File: src/rtl/hex_seg_scan_driver.sv
`default_nettype none
// ============================================================================
// Module      : hex_seg_scan_driver
// Description : Multi-digit hex-to-7-segment scan driver. The host fills a
//               shadow buffer and requests a commit. The shadow buffer is copied
//               to the display buffer only at a frame boundary, so the display
//               never tears. Supports leading-zero blanking, a blank input and
//               selectable output polarity.
// Revision    : 1.0 - initial release
// ============================================================================
module hex_seg_scan_driver #(
    parameter int DIGITS     = 4,
    parameter int SCAN_DIV   = 16,
    parameter int ACTIVE_LOW = 0,
    parameter int LZ_BLANK   = 1,
    localparam int c_aw      = $clog2(DIGITS)
) (
    input  logic              clk,
    input  logic              rst,
    input  logic              wr_en,
    input  logic [c_aw-1:0]   wr_addr,
    input  logic [3:0]        wr_data,
    input  logic              wr_dp,
    input  logic              commit,
    input  logic              blank,
    output logic              pending,
    output logic [6:0]        seg_out,
    output logic              dp_out,
    output logic [DIGITS-1:0] digit_en
);

    localparam int                c_dw       = (SCAN_DIV > 2) ? $clog2(SCAN_DIV) : 1;
    localparam logic [c_dw-1:0]   c_div_last = c_dw'(SCAN_DIV - 1);
    localparam logic [c_aw-1:0]   c_dig_last = c_aw'(DIGITS - 1);
    localparam logic [c_aw:0]     c_num_dig  = (c_aw + 1)'(DIGITS);
    localparam logic              c_pol      = (ACTIVE_LOW != 0);
    localparam logic              c_lz_on    = (LZ_BLANK != 0);
    localparam logic [DIGITS-1:0] c_en_one   = DIGITS'(1);

    logic [c_dw-1:0]   r_div_cnt;
    logic [c_aw-1:0]   r_dig_idx;
    logic [4:0]        r_shadow  [DIGITS];
    logic [4:0]        r_display [DIGITS];
    logic              r_pending;
    logic [6:0]        r_seg;
    logic              r_dp;
    logic [DIGITS-1:0] r_en;

    logic              w_tick;
    logic              w_frame_end;
    logic              w_apply;
    logic              w_wr_ok;
    logic [DIGITS-1:0] w_zero_tail;
    logic              w_dark;
    logic [4:0]        w_sel;

    // Seven-segment pattern {g,f,e,d,c,b,a} for a hex nibble, active-high.
    function automatic logic [6:0] hex_to_seg(input logic [3:0] nib);
        logic [6:0] seg;
        case (nib)
            4'h0: seg = 7'h3F;
            4'h1: seg = 7'h06;
            4'h2: seg = 7'h5B;
            4'h3: seg = 7'h4F;
            4'h4: seg = 7'h66;
            4'h5: seg = 7'h6D;
            4'h6: seg = 7'h7D;
            4'h7: seg = 7'h07;
            4'h8: seg = 7'h7F;
            4'h9: seg = 7'h6F;
            4'hA: seg = 7'h77;
            4'hB: seg = 7'h7C;
            4'hC: seg = 7'h39;
            4'hD: seg = 7'h5E;
            4'hE: seg = 7'h79;
            default: seg = 7'h71;
        endcase
        return seg;
    endfunction

    assign w_tick      = (r_div_cnt == c_div_last);
    assign w_frame_end = w_tick && (r_dig_idx == c_dig_last);
    assign w_apply     = w_frame_end && (r_pending || commit);
    assign w_wr_ok     = wr_en && ({1'b0, wr_addr} < c_num_dig);
    assign w_sel       = r_display[r_dig_idx];

    // Leading-zero detection: bit i set when digit i and every digit above it is empty.
    always_comb begin
        w_zero_tail = '0;
        w_zero_tail[DIGITS-1] = (r_display[DIGITS-1] == 5'd0);
        for (int i = DIGITS - 2; i >= 0; i--) begin
            w_zero_tail[i] = (r_display[i] == 5'd0) && w_zero_tail[i+1];
        end
        w_dark = c_lz_on && (r_dig_idx != '0) && w_zero_tail[r_dig_idx];
    end

    // Scan timing: per-digit dwell counter and the selected digit index.
    always_ff @(posedge clk) begin
        if (rst) begin
            r_div_cnt <= '0;
            r_dig_idx <= '0;
        end else begin
            if (w_tick) begin
                r_div_cnt <= '0;
                r_dig_idx <= (r_dig_idx == c_dig_last) ? '0 : r_dig_idx + 1'b1;
            end else begin
                r_div_cnt <= r_div_cnt + 1'b1;
            end
        end
    end

    // Host-side shadow buffer, written one digit per cycle.
    always_ff @(posedge clk) begin
        if (rst) begin
            for (int i = 0; i < DIGITS; i++) begin
                r_shadow[i] <= 5'd0;
            end
        end else if (w_wr_ok) begin
            r_shadow[wr_addr] <= {wr_dp, wr_data};
        end
    end

    // Commit handshake: latch the request, copy the shadow only at a frame boundary.
    // The copy reads the registered shadow, so a same-cycle write is not included.
    always_ff @(posedge clk) begin
        if (rst) begin
            r_pending <= 1'b0;
            for (int i = 0; i < DIGITS; i++) begin
                r_display[i] <= 5'd0;
            end
        end else begin
            if (commit) begin
                r_pending <= 1'b1;
            end
            if (w_apply) begin
                r_pending <= 1'b0;
                for (int i = 0; i < DIGITS; i++) begin
                    r_display[i] <= r_shadow[i];
                end
            end
        end
    end

    // Registered outputs for the digit selected this cycle, polarity applied last.
    always_ff @(posedge clk) begin
        if (rst) begin
            r_seg <= {7{c_pol}};
            r_dp  <= c_pol;
            r_en  <= {DIGITS{c_pol}};
        end else if (blank) begin
            r_seg <= {7{c_pol}};
            r_dp  <= c_pol;
            r_en  <= {DIGITS{c_pol}};
        end else begin
            r_seg <= (w_dark ? 7'h00 : hex_to_seg(w_sel[3:0])) ^ {7{c_pol}};
            r_dp  <= (w_dark ? 1'b0 : w_sel[4]) ^ c_pol;
            r_en  <= (c_en_one << r_dig_idx) ^ {DIGITS{c_pol}};
        end
    end

    assign pending  = r_pending;
    assign seg_out  = r_seg;
    assign dp_out   = r_dp;
    assign digit_en = r_en;

endmodule
`default_nettype wire

File: config.mk
export PLATFORM = ihp-sg13g2
export DESIGN_NAME = hex_seg_scan_driver
export DESIGN_NICKNAME = d
export VERILOG_FILES = /design/src/rtl/hex_seg_scan_driver.sv
export SDC_FILE = /design/constraint.sdc
export NUM_CORES = 1
export LEC_CHECK = 0
export BUFFER_PORTS_ARGS = -buffer_cell sg13g2_buf_2
export CAP_MARGIN = 20
export CORE_UTILIZATION = 35
export DETAILED_ROUTE_END_ITERATION = 6
export GPL_TIMING_DRIVEN = 0
export PLACE_DENSITY = 0.56
export SYNTH_ARGS = -nofsm -noshare
export SYNTH_HDL_FRONTEND = slang
export SYNTH_SLANG_ARGS = --single-unit
File: constraint.sdc
create_clock -name clk -period 3.1 [get_ports clk]
set_input_delay 0.31 -clock clk [delete_from_list [all_inputs] [get_ports clk]]
set_output_delay 0.31 -clock clk [all_outputs]
set_load 0.1 [all_outputs]
==> impl_metrics.tcl, run 1 <==
set metrics [dict create \
    cts.htree.levels 4 \
    max_freq_ghz 0.7336 \
    routed-wl-metal3_um 3844 \
    antennaDiodeCount 0 \
    cp.arrival_ps 1560 \
    avgViaCountPerCell 5.168 \
    route.detailed.drc 0 \
    core_um2 14120 \
    worstSetupPathType "register to register" \
    synth_seq_cells 61 \
    vias 2026 \
    maxSlewViolCount 0 \
    cp.required_ps 3300 \
    maxCapViolCount 0 \
    seq_area_um2 2988 \
    wl_metal2_um 4465 \
    synth_area_um2 5118 \
    rows 31 \
    drt_pass1_iterations 4 \
    clockBufferDepth 2 \
    dieArea_um2 24310 \
    rsz0062_at_grt "false" \
    ctsHoldBuffers 0 \
    gp_congestion 0.4708 \
    pin_count 25 \
    switching_share 0.1559 \
    postSynthAreaPerCell_um2 18.68 \
    p_int_mw 1.494 \
    dr_wl_metal4_um 39 \
    path_buf_inv 3 \
    grt_pass1_wl_um 13470 \
    netlist.area_leader.share 0.5838 \
    drv_fanout 1 \
    p_leak_nw 516.2 \
    violations "max-fanout violations" \
    syn_to_final_growth_pct 22.72 \
    timing.critical_path.max_delay_family "simple AND/OR/NAND/NOR gates" \
    start_util 0.3625 \
    grt_pass1_vias 2207 \
    die_w_um 155.9 \
    timing.slew.headroom 0.9032 \
    fillers 863 \
    critPathMostFrequentCell "buf_2" \
    cp-start-kind "register" \
    tns_ps 0 \
    status "finished with violations" \
    gr-usage-all-layers 0.05105 \
    clkPwrFrac 0.346 \
    clkSinkCount 61 \
    die_y_um 155.9 \
    numCtsBuffers 17 \
    setup_violations 0 \
    switchingPower_mw 0.2762 \
    cts_tree "built" \
    ir_drop_mv 7.847 \
    nNetsFinal 403 \
    skew_ps 2.907 \
    insertion_delay_ps 330 \
    power_frac_seq 0.616 \
    grt_max_degree 17 \
    worst_slew_pin_slew_ps 242.7 \
    period_share 0.4397 \
    hold_path.class "primary input to register" \
    mostFrequentLayoutCell "nand2_1" \
    power_mw 1.771 \
    crit_chain "nand4_1, nor2_1, nor2b_1, buf_2, buf_2, buf_1, nand2_1, o21ai_1" \
    drt-wirelength-per-cell_um 21.30 \
    overflow 0 \
    critPathMaxStageDelay_ps 230 \
    ys_types 30 \
    combPwrFrac 0.038 \
    hpwl_um 6406 \
    dr.first_iter.drc_count 94 \
    port_buffers 24 \
    yosysWarnings 1 \
    ys_top_cells_by_area "dfrbpq_1 58%, nand2_1 10%, o21ai_1 5.3%, mux4_1 3.7%, mux2_1 3.5%" \
    multi_input_area_um2 1932 \
    antenna_left 0 \
    cts_root_buf "buf_4" \
    post_cts_resized 0 \
    finalWirelength_um 8349 \
    syn_inst 274 \
    drive_above_1_share 0.1403 \
    antenna_found_initial 0 \
    yosysTopAreaCell "dfrbpq_1" \
    worstPathMaxFanout 8 \
    hold_violations 0 \
    post-route-min-period_ps 1363 \
    cellPowerDensity_nw_per_um2 281.9 \
    final_cell_mix "72 x nand2_1, 61 x dfrbpq_1, 61 x tiehi" \
    post-cts-setup-buffer-count 0 \
    tapcell.inserted 0 \
    crit_slowest_cell "dfrbpq_1" \
    ys_seq_area_frac 0.5838 \
    crit_path_end_kind "register" \
    clk_pin_slew_worst_paths_ps 30 \
]
metrics by stage:
step / area, um^2 / utilization / std cells / setup slack, ps / hold slack, ps
after floorplan: 5554 / - / 334 / 2011 / 260.3
after global placement: 5772 / 0.4088 / 358 / 1792 / 277.9
after detailed placement: 5873 / 0.4160 / 372 / 1608 / 280.2
after CTS: 6281 / 0.4449 / 392 / 1713 / 158.3
after global routing: 6281 / 0.4449 / 392 / 1531 / 152.2
final: 6281 / 0.4449 / 392 / 1737 / 169.4
power by group through the flow:
stage / sequential, mW / combinational, mW / clock (mW)
floorplan: 1.12 / 0.0271 / 0
global placement: 1.10 / 0.0641 / 0
detailed placement: 1.10 / 0.0666 / 0
CTS: 1.09 / 0.0668 / 0.629
global route: 1.09 / 0.0738 / 0.664
finish: 1.09 / 0.0666 / 0.614
cell families after synthesis:
kind of cell / after synthesis / share of synthesized area
xor+xnor: 5 / 0.01418
other cells: 1 / 0.001418
simple gates: 128 / 0.2067
mux: 15 / 0.07267
buf+inv: 20 / 0.03722
flops: 61 / 0.5838
compound gates: 44 / 0.08401
sequential cells by signal, summed over array words and instances (netlist names), named ones only:
register   cells
dp_out         1
r_dig_idx      2
digit_en       4
seg_out        7
r_div_cnt      4
pending        1
r_shadow      20
r_display     20
Yosys cell counts, drive strengths merged:
cell type  count
o21ai         30
buf           14
nor2b         13
a21oi         10
nor4           2
xnor2          3
tiehi          1
mux2          10
nor3          10
nand2         72
nand2b         4
nand4          2
mux4           5
dfrbpq        61
or3            1
a221oi         3
nand3          4
inv            6
or4            2
a21o           1
xor2           2
nor2          14
and3           1
or2            3
worst paths after layout:
| path | depth (start not counted) | to | slack (ps) | startpoint |
|---|---|---|---|---|
| setup / recovery | 8 | r_display[3][3] | 1740 | r_div_cnt[0] |
| hold / removal | 3 | r_shadow[0][4] | 170 | wr_dp |
| setup reg to reg | 8 | r_display[3][3] | 1740 | r_div_cnt[0] |
| hold reg to reg | 2 | r_display[3][4] | 280 | r_shadow[3][4] |
layer usage:
metal   GRT usage  vias to the layer above  part of all wire
Metal5          0                        -                 0
Metal4          0                        0            0.0047
Metal1          -                     1153                 -
Metal3    0.08483                       13              0.46
Metal2     0.1235                      860              0.53
worst reg2reg max path: cells and delay by family (launching register included):
| kind | cells | stage delay [ps] |
|---|---|---|
| buf+inv | 3 | 340 |
| simple gates | 4 | 610 |
| flops | 1 | 230 |
| compound gates | 1 | 50 |
cell type report:
type / count / share of cell area
plain buffers: 14 / 0.02513
inverters: 6 / 0.005199
repair buffers: 38 / 0.05084
flip-flops and latches: 61 / 0.4757
clock inverters: 3 / 0.002600
tie cells: 61 / 0.07048
multi-input cells: 192 / 0.3076
clock buffers: 17 / 0.06239
Power figures use the tool's default switching activity.
==> run 2, diff against run 1 <==
- PLACE_DENSITY: 0.56 -> 0.58
- clock period: 3.1 -> 1.2 ns (I/O delays scaled with it)
==> run 2 against run 1 <==
  * The flow still finishes with violations (max-fanout violations)
  * Cell area up 6.4%
  * Largest power group unchanged
  * Die area unchanged
  * Critical endpoint is now seg_out[0]
  * Routed wire length grew 5.6%
  * Maximum frequency increased by 17%
  * Non-clock buffer count increased by 23
==> impl_metrics.tcl, run 2 (synthesis gave the netlist of run 1 again) <==
set metrics [dict create \
    maxSlewViolCount 0 \
    grt_pass1_vias 2210 \
    cts.htree.levels 4 \
    clkSinkCount 61 \
    numCtsBuffers 17 \
    path_buf_inv 3 \
    reg2reg_slack_ps 40 \
    drv_fanout 1 \
    clockBufferDepth 2 \
    nNetsFinal 426 \
    crit_slowest_cell "mux4_1" \
    maxCapViolCount 0 \
    die_y_um 155.9 \
    gr-usage-all-layers 0.05114 \
    ff2ff_path_depth 8 \
    timing.slew.headroom 0.9027 \
    drive_above_1_share 0.2241 \
    cp.arrival_ps 1370 \
    die_w_um 155.9 \
    cts_tree "built" \
    start_util 0.3625 \
    skew_ps 4.170 \
    grt_pass1_wl_um 13540 \
    finalWirelength_um 8814 \
    hold_path.class "primary input to register" \
    worstSetupPathType "register to register" \
    cp.required_ps 1410 \
    avgViaCountPerCell 5.190 \
    placed_cells 372 \
    cts_root_buf "buf_4" \
    final_cell_mix "61 x tiehi, 56 x dfrbpq_1, 54 x nand2_1" \
    worstPathMaxFanout 8 \
    cp_num_cells 8 \
    vias 2154 \
    cellPowerDensity_nw_per_um2 685.0 \
    status "finished with violations" \
    post-route-min-period_ps 1160 \
    final_util 0.4736 \
    route.detailed.drc 0 \
    violations "max-fanout violations" \
    dieArea_um2 24310 \
    grt_max_degree 17 \
    port_buffers 24 \
    min_from "wr_addr[1]" \
    clkPwrFrac 0.342 \
    r2r_end "seg_out[0]" \
    overflow 0 \
    period_share 0.9668 \
    mostFrequentLayoutCell "tiehi" \
    combPwrFrac 0.042 \
    core_um2 14120 \
    critPathMaxStageDelay_ps 220 \
    insertion_delay_ps 330 \
    setup_violations 0 \
    crit_path_end_kind "register" \
    rsz0062_at_grt "true" \
    antenna_left 0 \
    gp_congestion 0.4817 \
    hold_path_depth 4 \
    antennaDiodeCount 0 \
    drt-wirelength-per-cell_um 21.24 \
    tapcell.inserted 0 \
    cp-start-kind "register" \
    syn_to_final_growth_pct 30.63 \
    dr.first_iter.drc_count 160 \
    fillers 837 \
    ir_drop_mv 11.48 \
    switchingPower_mw 0.7048 \
    worst_slew_pin_slew_ps 244.0 \
    switching_share 0.1539 \
    hpwl_um 6449 \
    antenna_found_initial 0 \
    timing.critical_path.max_delay_family "buffers and inverters" \
    fin_cells 415 \
    holdWs_ps 41.13 \
    placed_area_um2 5873 \
    rows 31 \
    clk_pin_slew_worst_paths_ps 30 \
    pin_count 25 \
    drt_pass1_iterations 4 \
    hold_violations 0 \
    fin_area_um2 6686 \
    crit_chain "buf_16, mux4_1, buf_4, buf_8, nand2b_2, a21o_1, a21oi_2, nor3_2" \
    p_int_mw 3.875 \
    max_freq_ghz 0.8619 \
    power_frac_seq 0.616 \
    p_leak_nw 498.7 \
    holdPathEnd "r_shadow[0][0]" \
]
[run 2: cell types whose count changed in the layout (fill, tap and decap cells not counted), sizes merged]
cell         before  now
dlygate4sd3       0    5
buf              69   87
[run 2: final cells by class]
type | instances | area, um^2 | area share
Sequential cell | 61 | 2997 | 0.4483
Inverter | 6 | 32.66 | 0.004885
Clock buffer | 17 | 391.9 | 0.05862
Timing Repair Buffer | 62 | 631.4 | 0.09444
Clock inverter | 3 | 16.33 | 0.002442
Tie cell | 61 | 442.7 | 0.06621
Multi-Input combinational cell | 192 | 2025 | 0.3028
Buffer | 13 | 148.8 | 0.02225
[run 2: stage by stage]
step,total power [mW],setup slack (ps),TNS [ps]
2_1_floorplan,2.960,110.8,0
3_5_place_dp,3.017,-222.1,-3509
6_report,4.580,39.81,0
4_1_cts,4.616,0.5226,0
5_1_grt,4.731,-47.41,-673.0
3_3_place_gp,3.008,-29.20,-289.0
[run 2: how the worst max path moves through the flow]
stage,start,endpoint,slack (ps)
floorplan,register,seg_out[0],110
global placement,r_div_cnt[0],r_display[2][3],-30
detailed placement,r_div_cnt[0],r_display[2][4],-220
CTS,r_div_cnt[2],r_display[2][4],0.5
global route,r_div_cnt[0],r_display[2][4],-50
finish,register,seg_out[0],40
[run 2: what timing repair did]
item,4_1_cts,5_1_grt
setup buffers,12,10
pin swaps,3,7
endpoints found under the setup margin,25,27
hold endpoints to repair,9,0
cloned,0,0
hold buffers,5,0
resized for setup,13,37
[run 2: worst min-delay path, cell delays in order]
cell and delay, ps:
buf_2 80, nor3_2 60, nand2_1 40, o21ai_1 40
[run 2: routing by layer]
layer	wire, um	global-route usage	vias to the layer above
Metal2	4924	0.1318	926
Metal1	-	-	1203
Metal5	0	0	-
Metal3	3751	0.07873	25
Metal4	137	0	0
[run 2: power by group through the flow]
| stage | registers [mW] | logic, mW | clock network (mW) |
|---|---|---|---|
| after global placement | 2.84 | 0.165 | 0 |
| after detailed placement | 2.84 | 0.172 | 0 |
| after CTS | 2.82 | 0.185 | 1.61 |
| after global routing | 2.82 | 0.209 | 1.70 |
| after floorplan | 2.89 | 0.0699 | 0 |
| final | 2.82 | 0.191 | 1.57 |
==> run 3, diff against run 2 <==
- ABC_AREA: not set -> 1
- CAP_MARGIN: 20 -> 10
==> run 3 against run 2 <==
  * The run still ends with max-fanout violations unresolved
  * Sequential share of layout area down 0.62 points
  * Combinational power barely moved
  * Power is 3.5% higher
  * Synthesized cell count up 17%
  * Hold slack got worse by 17 ps
  * Routed wire length is 1.2% higher
  * Sequential cell count is the same
  * Clock power is 10% higher
  * Cell area is 1.4% higher
  * Die area about the same
  * Global-route usage grew 0.15 points
  * Critical path type unchanged
  * Largest power group unchanged
==> impl_metrics.tcl, run 3 <==
set metrics [dict create \
    antenna_left 0 \
    cp.arrival_ps 1320 \
    yosysTopAreaCell "dfrbpq_1" \
    clockBufferDepth 2 \
    yosys-top-cells-count "74 x nand2_1, 61 x dfrbpq_1, 46 x o21ai_1" \
    final_cell_mix "62 x nand2_1, 61 x tiehi, 56 x dfrbpq_1" \
    drive_above_1_share 0.2217 \
    die_y_um 155.9 \
    syn_inst 321 \
    finalWirelength_um 8923 \
    post-route-min-period_ps 1107 \
    die_w_um 155.9 \
    status "finished with violations" \
    dieArea_um2 24300 \
    worstPathMaxFanout 8 \
    hold_violations 0 \
    final_util 0.4803 \
    clk_pin_slew_worst_paths_ps 30 \
    skew_ps 6.747 \
    cp-start-kind "register" \
    dr_wl_metal4_um 219 \
    hold_path.class "primary input to register" \
    max_freq_ghz 0.9030 \
    grt-busiest-layer "Metal2" \
    placed_cells 410 \
    metal2_usage 0.1331 \
    tapcell.inserted 0 \
    postSynthAreaPerCell_um2 15.93 \
    fin_cells 469 \
    routed-wl-metal3_um 3826 \
    grt_pass1_vias 2355 \
    timing.critical_path.max_delay_family "buffers and inverters" \
    route.detailed.drc 0 \
    clkSinkCount 61 \
    maxCapViolCount 0 \
    synth_seq_cells 61 \
    setup_violations 0 \
    crit_path_end_kind "register" \
    netlist.area_leader.share 0.5843 \
    overflow 0 \
    crit_chain "nand2_2, inv_2, nand2_2, nor2_2, nand2_2, buf_8, nand2_2, inv_4, buf_8, buf_8, buf_8, nand2_2, o21ai_1" \
    syn_to_final_growth_pct 32.56 \
    cellPowerDensity_nw_per_um2 699.0 \
    grt.metal4_usage 0 \
    path_buf_inv 6 \
    maxSlewViolCount 0 \
    numCtsBuffers 17 \
    violations "max-fanout violations" \
    nNetsFinal 468 \
    metal3_usage 0.08304 \
    timing.slew.headroom 0.8538 \
    avgViaCountPerCell 4.896 \
    antenna_found_initial 0 \
    synth_flop_cell "dfrbpq_1" \
    tns_ps 0 \
    grt_pass1_wl_um 14130 \
    critPathMostFrequentCell "nand2_2" \
    antennaDiodeCount 0 \
    gr-usage-all-layers 0.05266 \
    synth_most_common_cell "nand2_1" \
    worst_slew_pin_slew_ps 366.6 \
    vias 2296 \
    crit_slowest_cell "dfrbpq_2" \
    cts_root_buf "buf_4" \
    port_buffers 23 \
    cts_tree "built" \
    period_share 0.9228 \
    ys_types 23 \
    ys_top_cells_by_area "dfrbpq_1 58%, nand2_1 11%, o21ai_1 8.2%, inv_1 4.2%, nor2_1 3.8%" \
    grt_max_degree 17 \
    p_leak_nw 487.1 \
    cp.required_ps 1410 \
    pre_cts_ws_ps -477.4 \
    yosysWarnings 1 \
    cts.htree.levels 4 \
    insertion_delay_ps 330 \
    gp_congestion 0.4815 \
    pin_count 25 \
    wl_metal2_um 4874 \
    hpwl_um 6412 \
    start_util 0.3623 \
    worstSetupPathType "register to register" \
    rows 31 \
    ir_drop_mv 9.255 \
    mostFrequentLayoutCell "nand2_1" \
    drt_pass1_iterations 4 \
    drt-wirelength-per-cell_um 19.03 \
    ys_seq_area_frac 0.5843 \
    core_um2 14120 \
    setup_ws_ps 92.59 \
    dr.first_iter.drc_count 104 \
    critPathMaxStageDelay_ps 200 \
    drv_fanout 1 \
    synth_area_um2 5115 \
]
## run 3: cell count changes in the layout (fill, tap and decap cells not counted), moves of 6 or more
cell and delta:
nor2_2 +6, nor2b_1 -6, nand2_2 +9, buf_2 -6
nand3_1 +8, o21ai_1 +16, mux2_1 -10, nand2_1 +8
nor2_1 +10, inv_1 +30
## run 3: timing repair
| action | CTS | global route |
|---|---|---|
| setup buffers | 15 | 10 |
| gates resized for setup | 32 | 17 |
| hold buffers | 5 | 1 |
| pin swaps | 13 | 10 |
| hold endpoints to repair | 5 | 1 |
| setup endpoints to repair | 25 | 17 |
## run 3: final cells by class
cell class / instances / area, um^2
Fill cell: 875 / 7337
Sequential cell: 61 / 2997
Multi-Input combinational cell: 211 / 1882
Timing Repair Buffer: 58 / 660.4
Clock buffer: 29 / 479.0
Tie cell: 61 / 442.7
Inverter: 43 / 261.3
Buffer: 3 / 41.73
Clock inverter: 3 / 16.33
## run 3: logic make-up (layout without fill, tap and decap cells)
kind of cell	after synthesis	count (layout)	share of synthesized area
flops	61	61	0.5843
compound gates	59	59	0.1057
buf+inv	48	136	0.06527
other cells	1	61	0.001419
simple gates	152	152	0.2434
## run 3: worst paths after layout
check | slack, ps | cells after the start | to | start
worst max-delay path | 90 | 13 | r_display[0][0] | r_div_cnt[0]
worst min-delay path | 20 | 2 | r_div_cnt[1] | rst
worst max register to register | 90 | 13 | r_display[0][0] | r_div_cnt[0]
worst min register to register | 290 | 1 | digit_en[2] | r_dig_idx[0]
## run 3: power by group
part	internal [mW]	switching [mW]
registers	2.80	0.0116
logic	0.0578	0.136
clock network	1.12	0.613
## run 3: through the flow
step	hold slack (ps)	instance area, um^2	total power, mW
2_1_floorplan	219.4	5552	2.955
3_3_place_gp	271.3	5761	2.999
3_5_place_dp	277.7	5804	3.003
4_1_cts	0.3614	6617	4.758
5_1_grt	19.85	6780	4.899
6_report	24.32	6780	4.740
## run 3: metal layers
| metal | up-vias | share of wire |
|---|---|---|
| Metal1 | 1298 | - |
| Metal2 | 968 | 0.55 |
| Metal3 | 28 | 0.43 |
| Metal4 | 2 | 0.025 |
| Metal5 | - | 0.00022 |
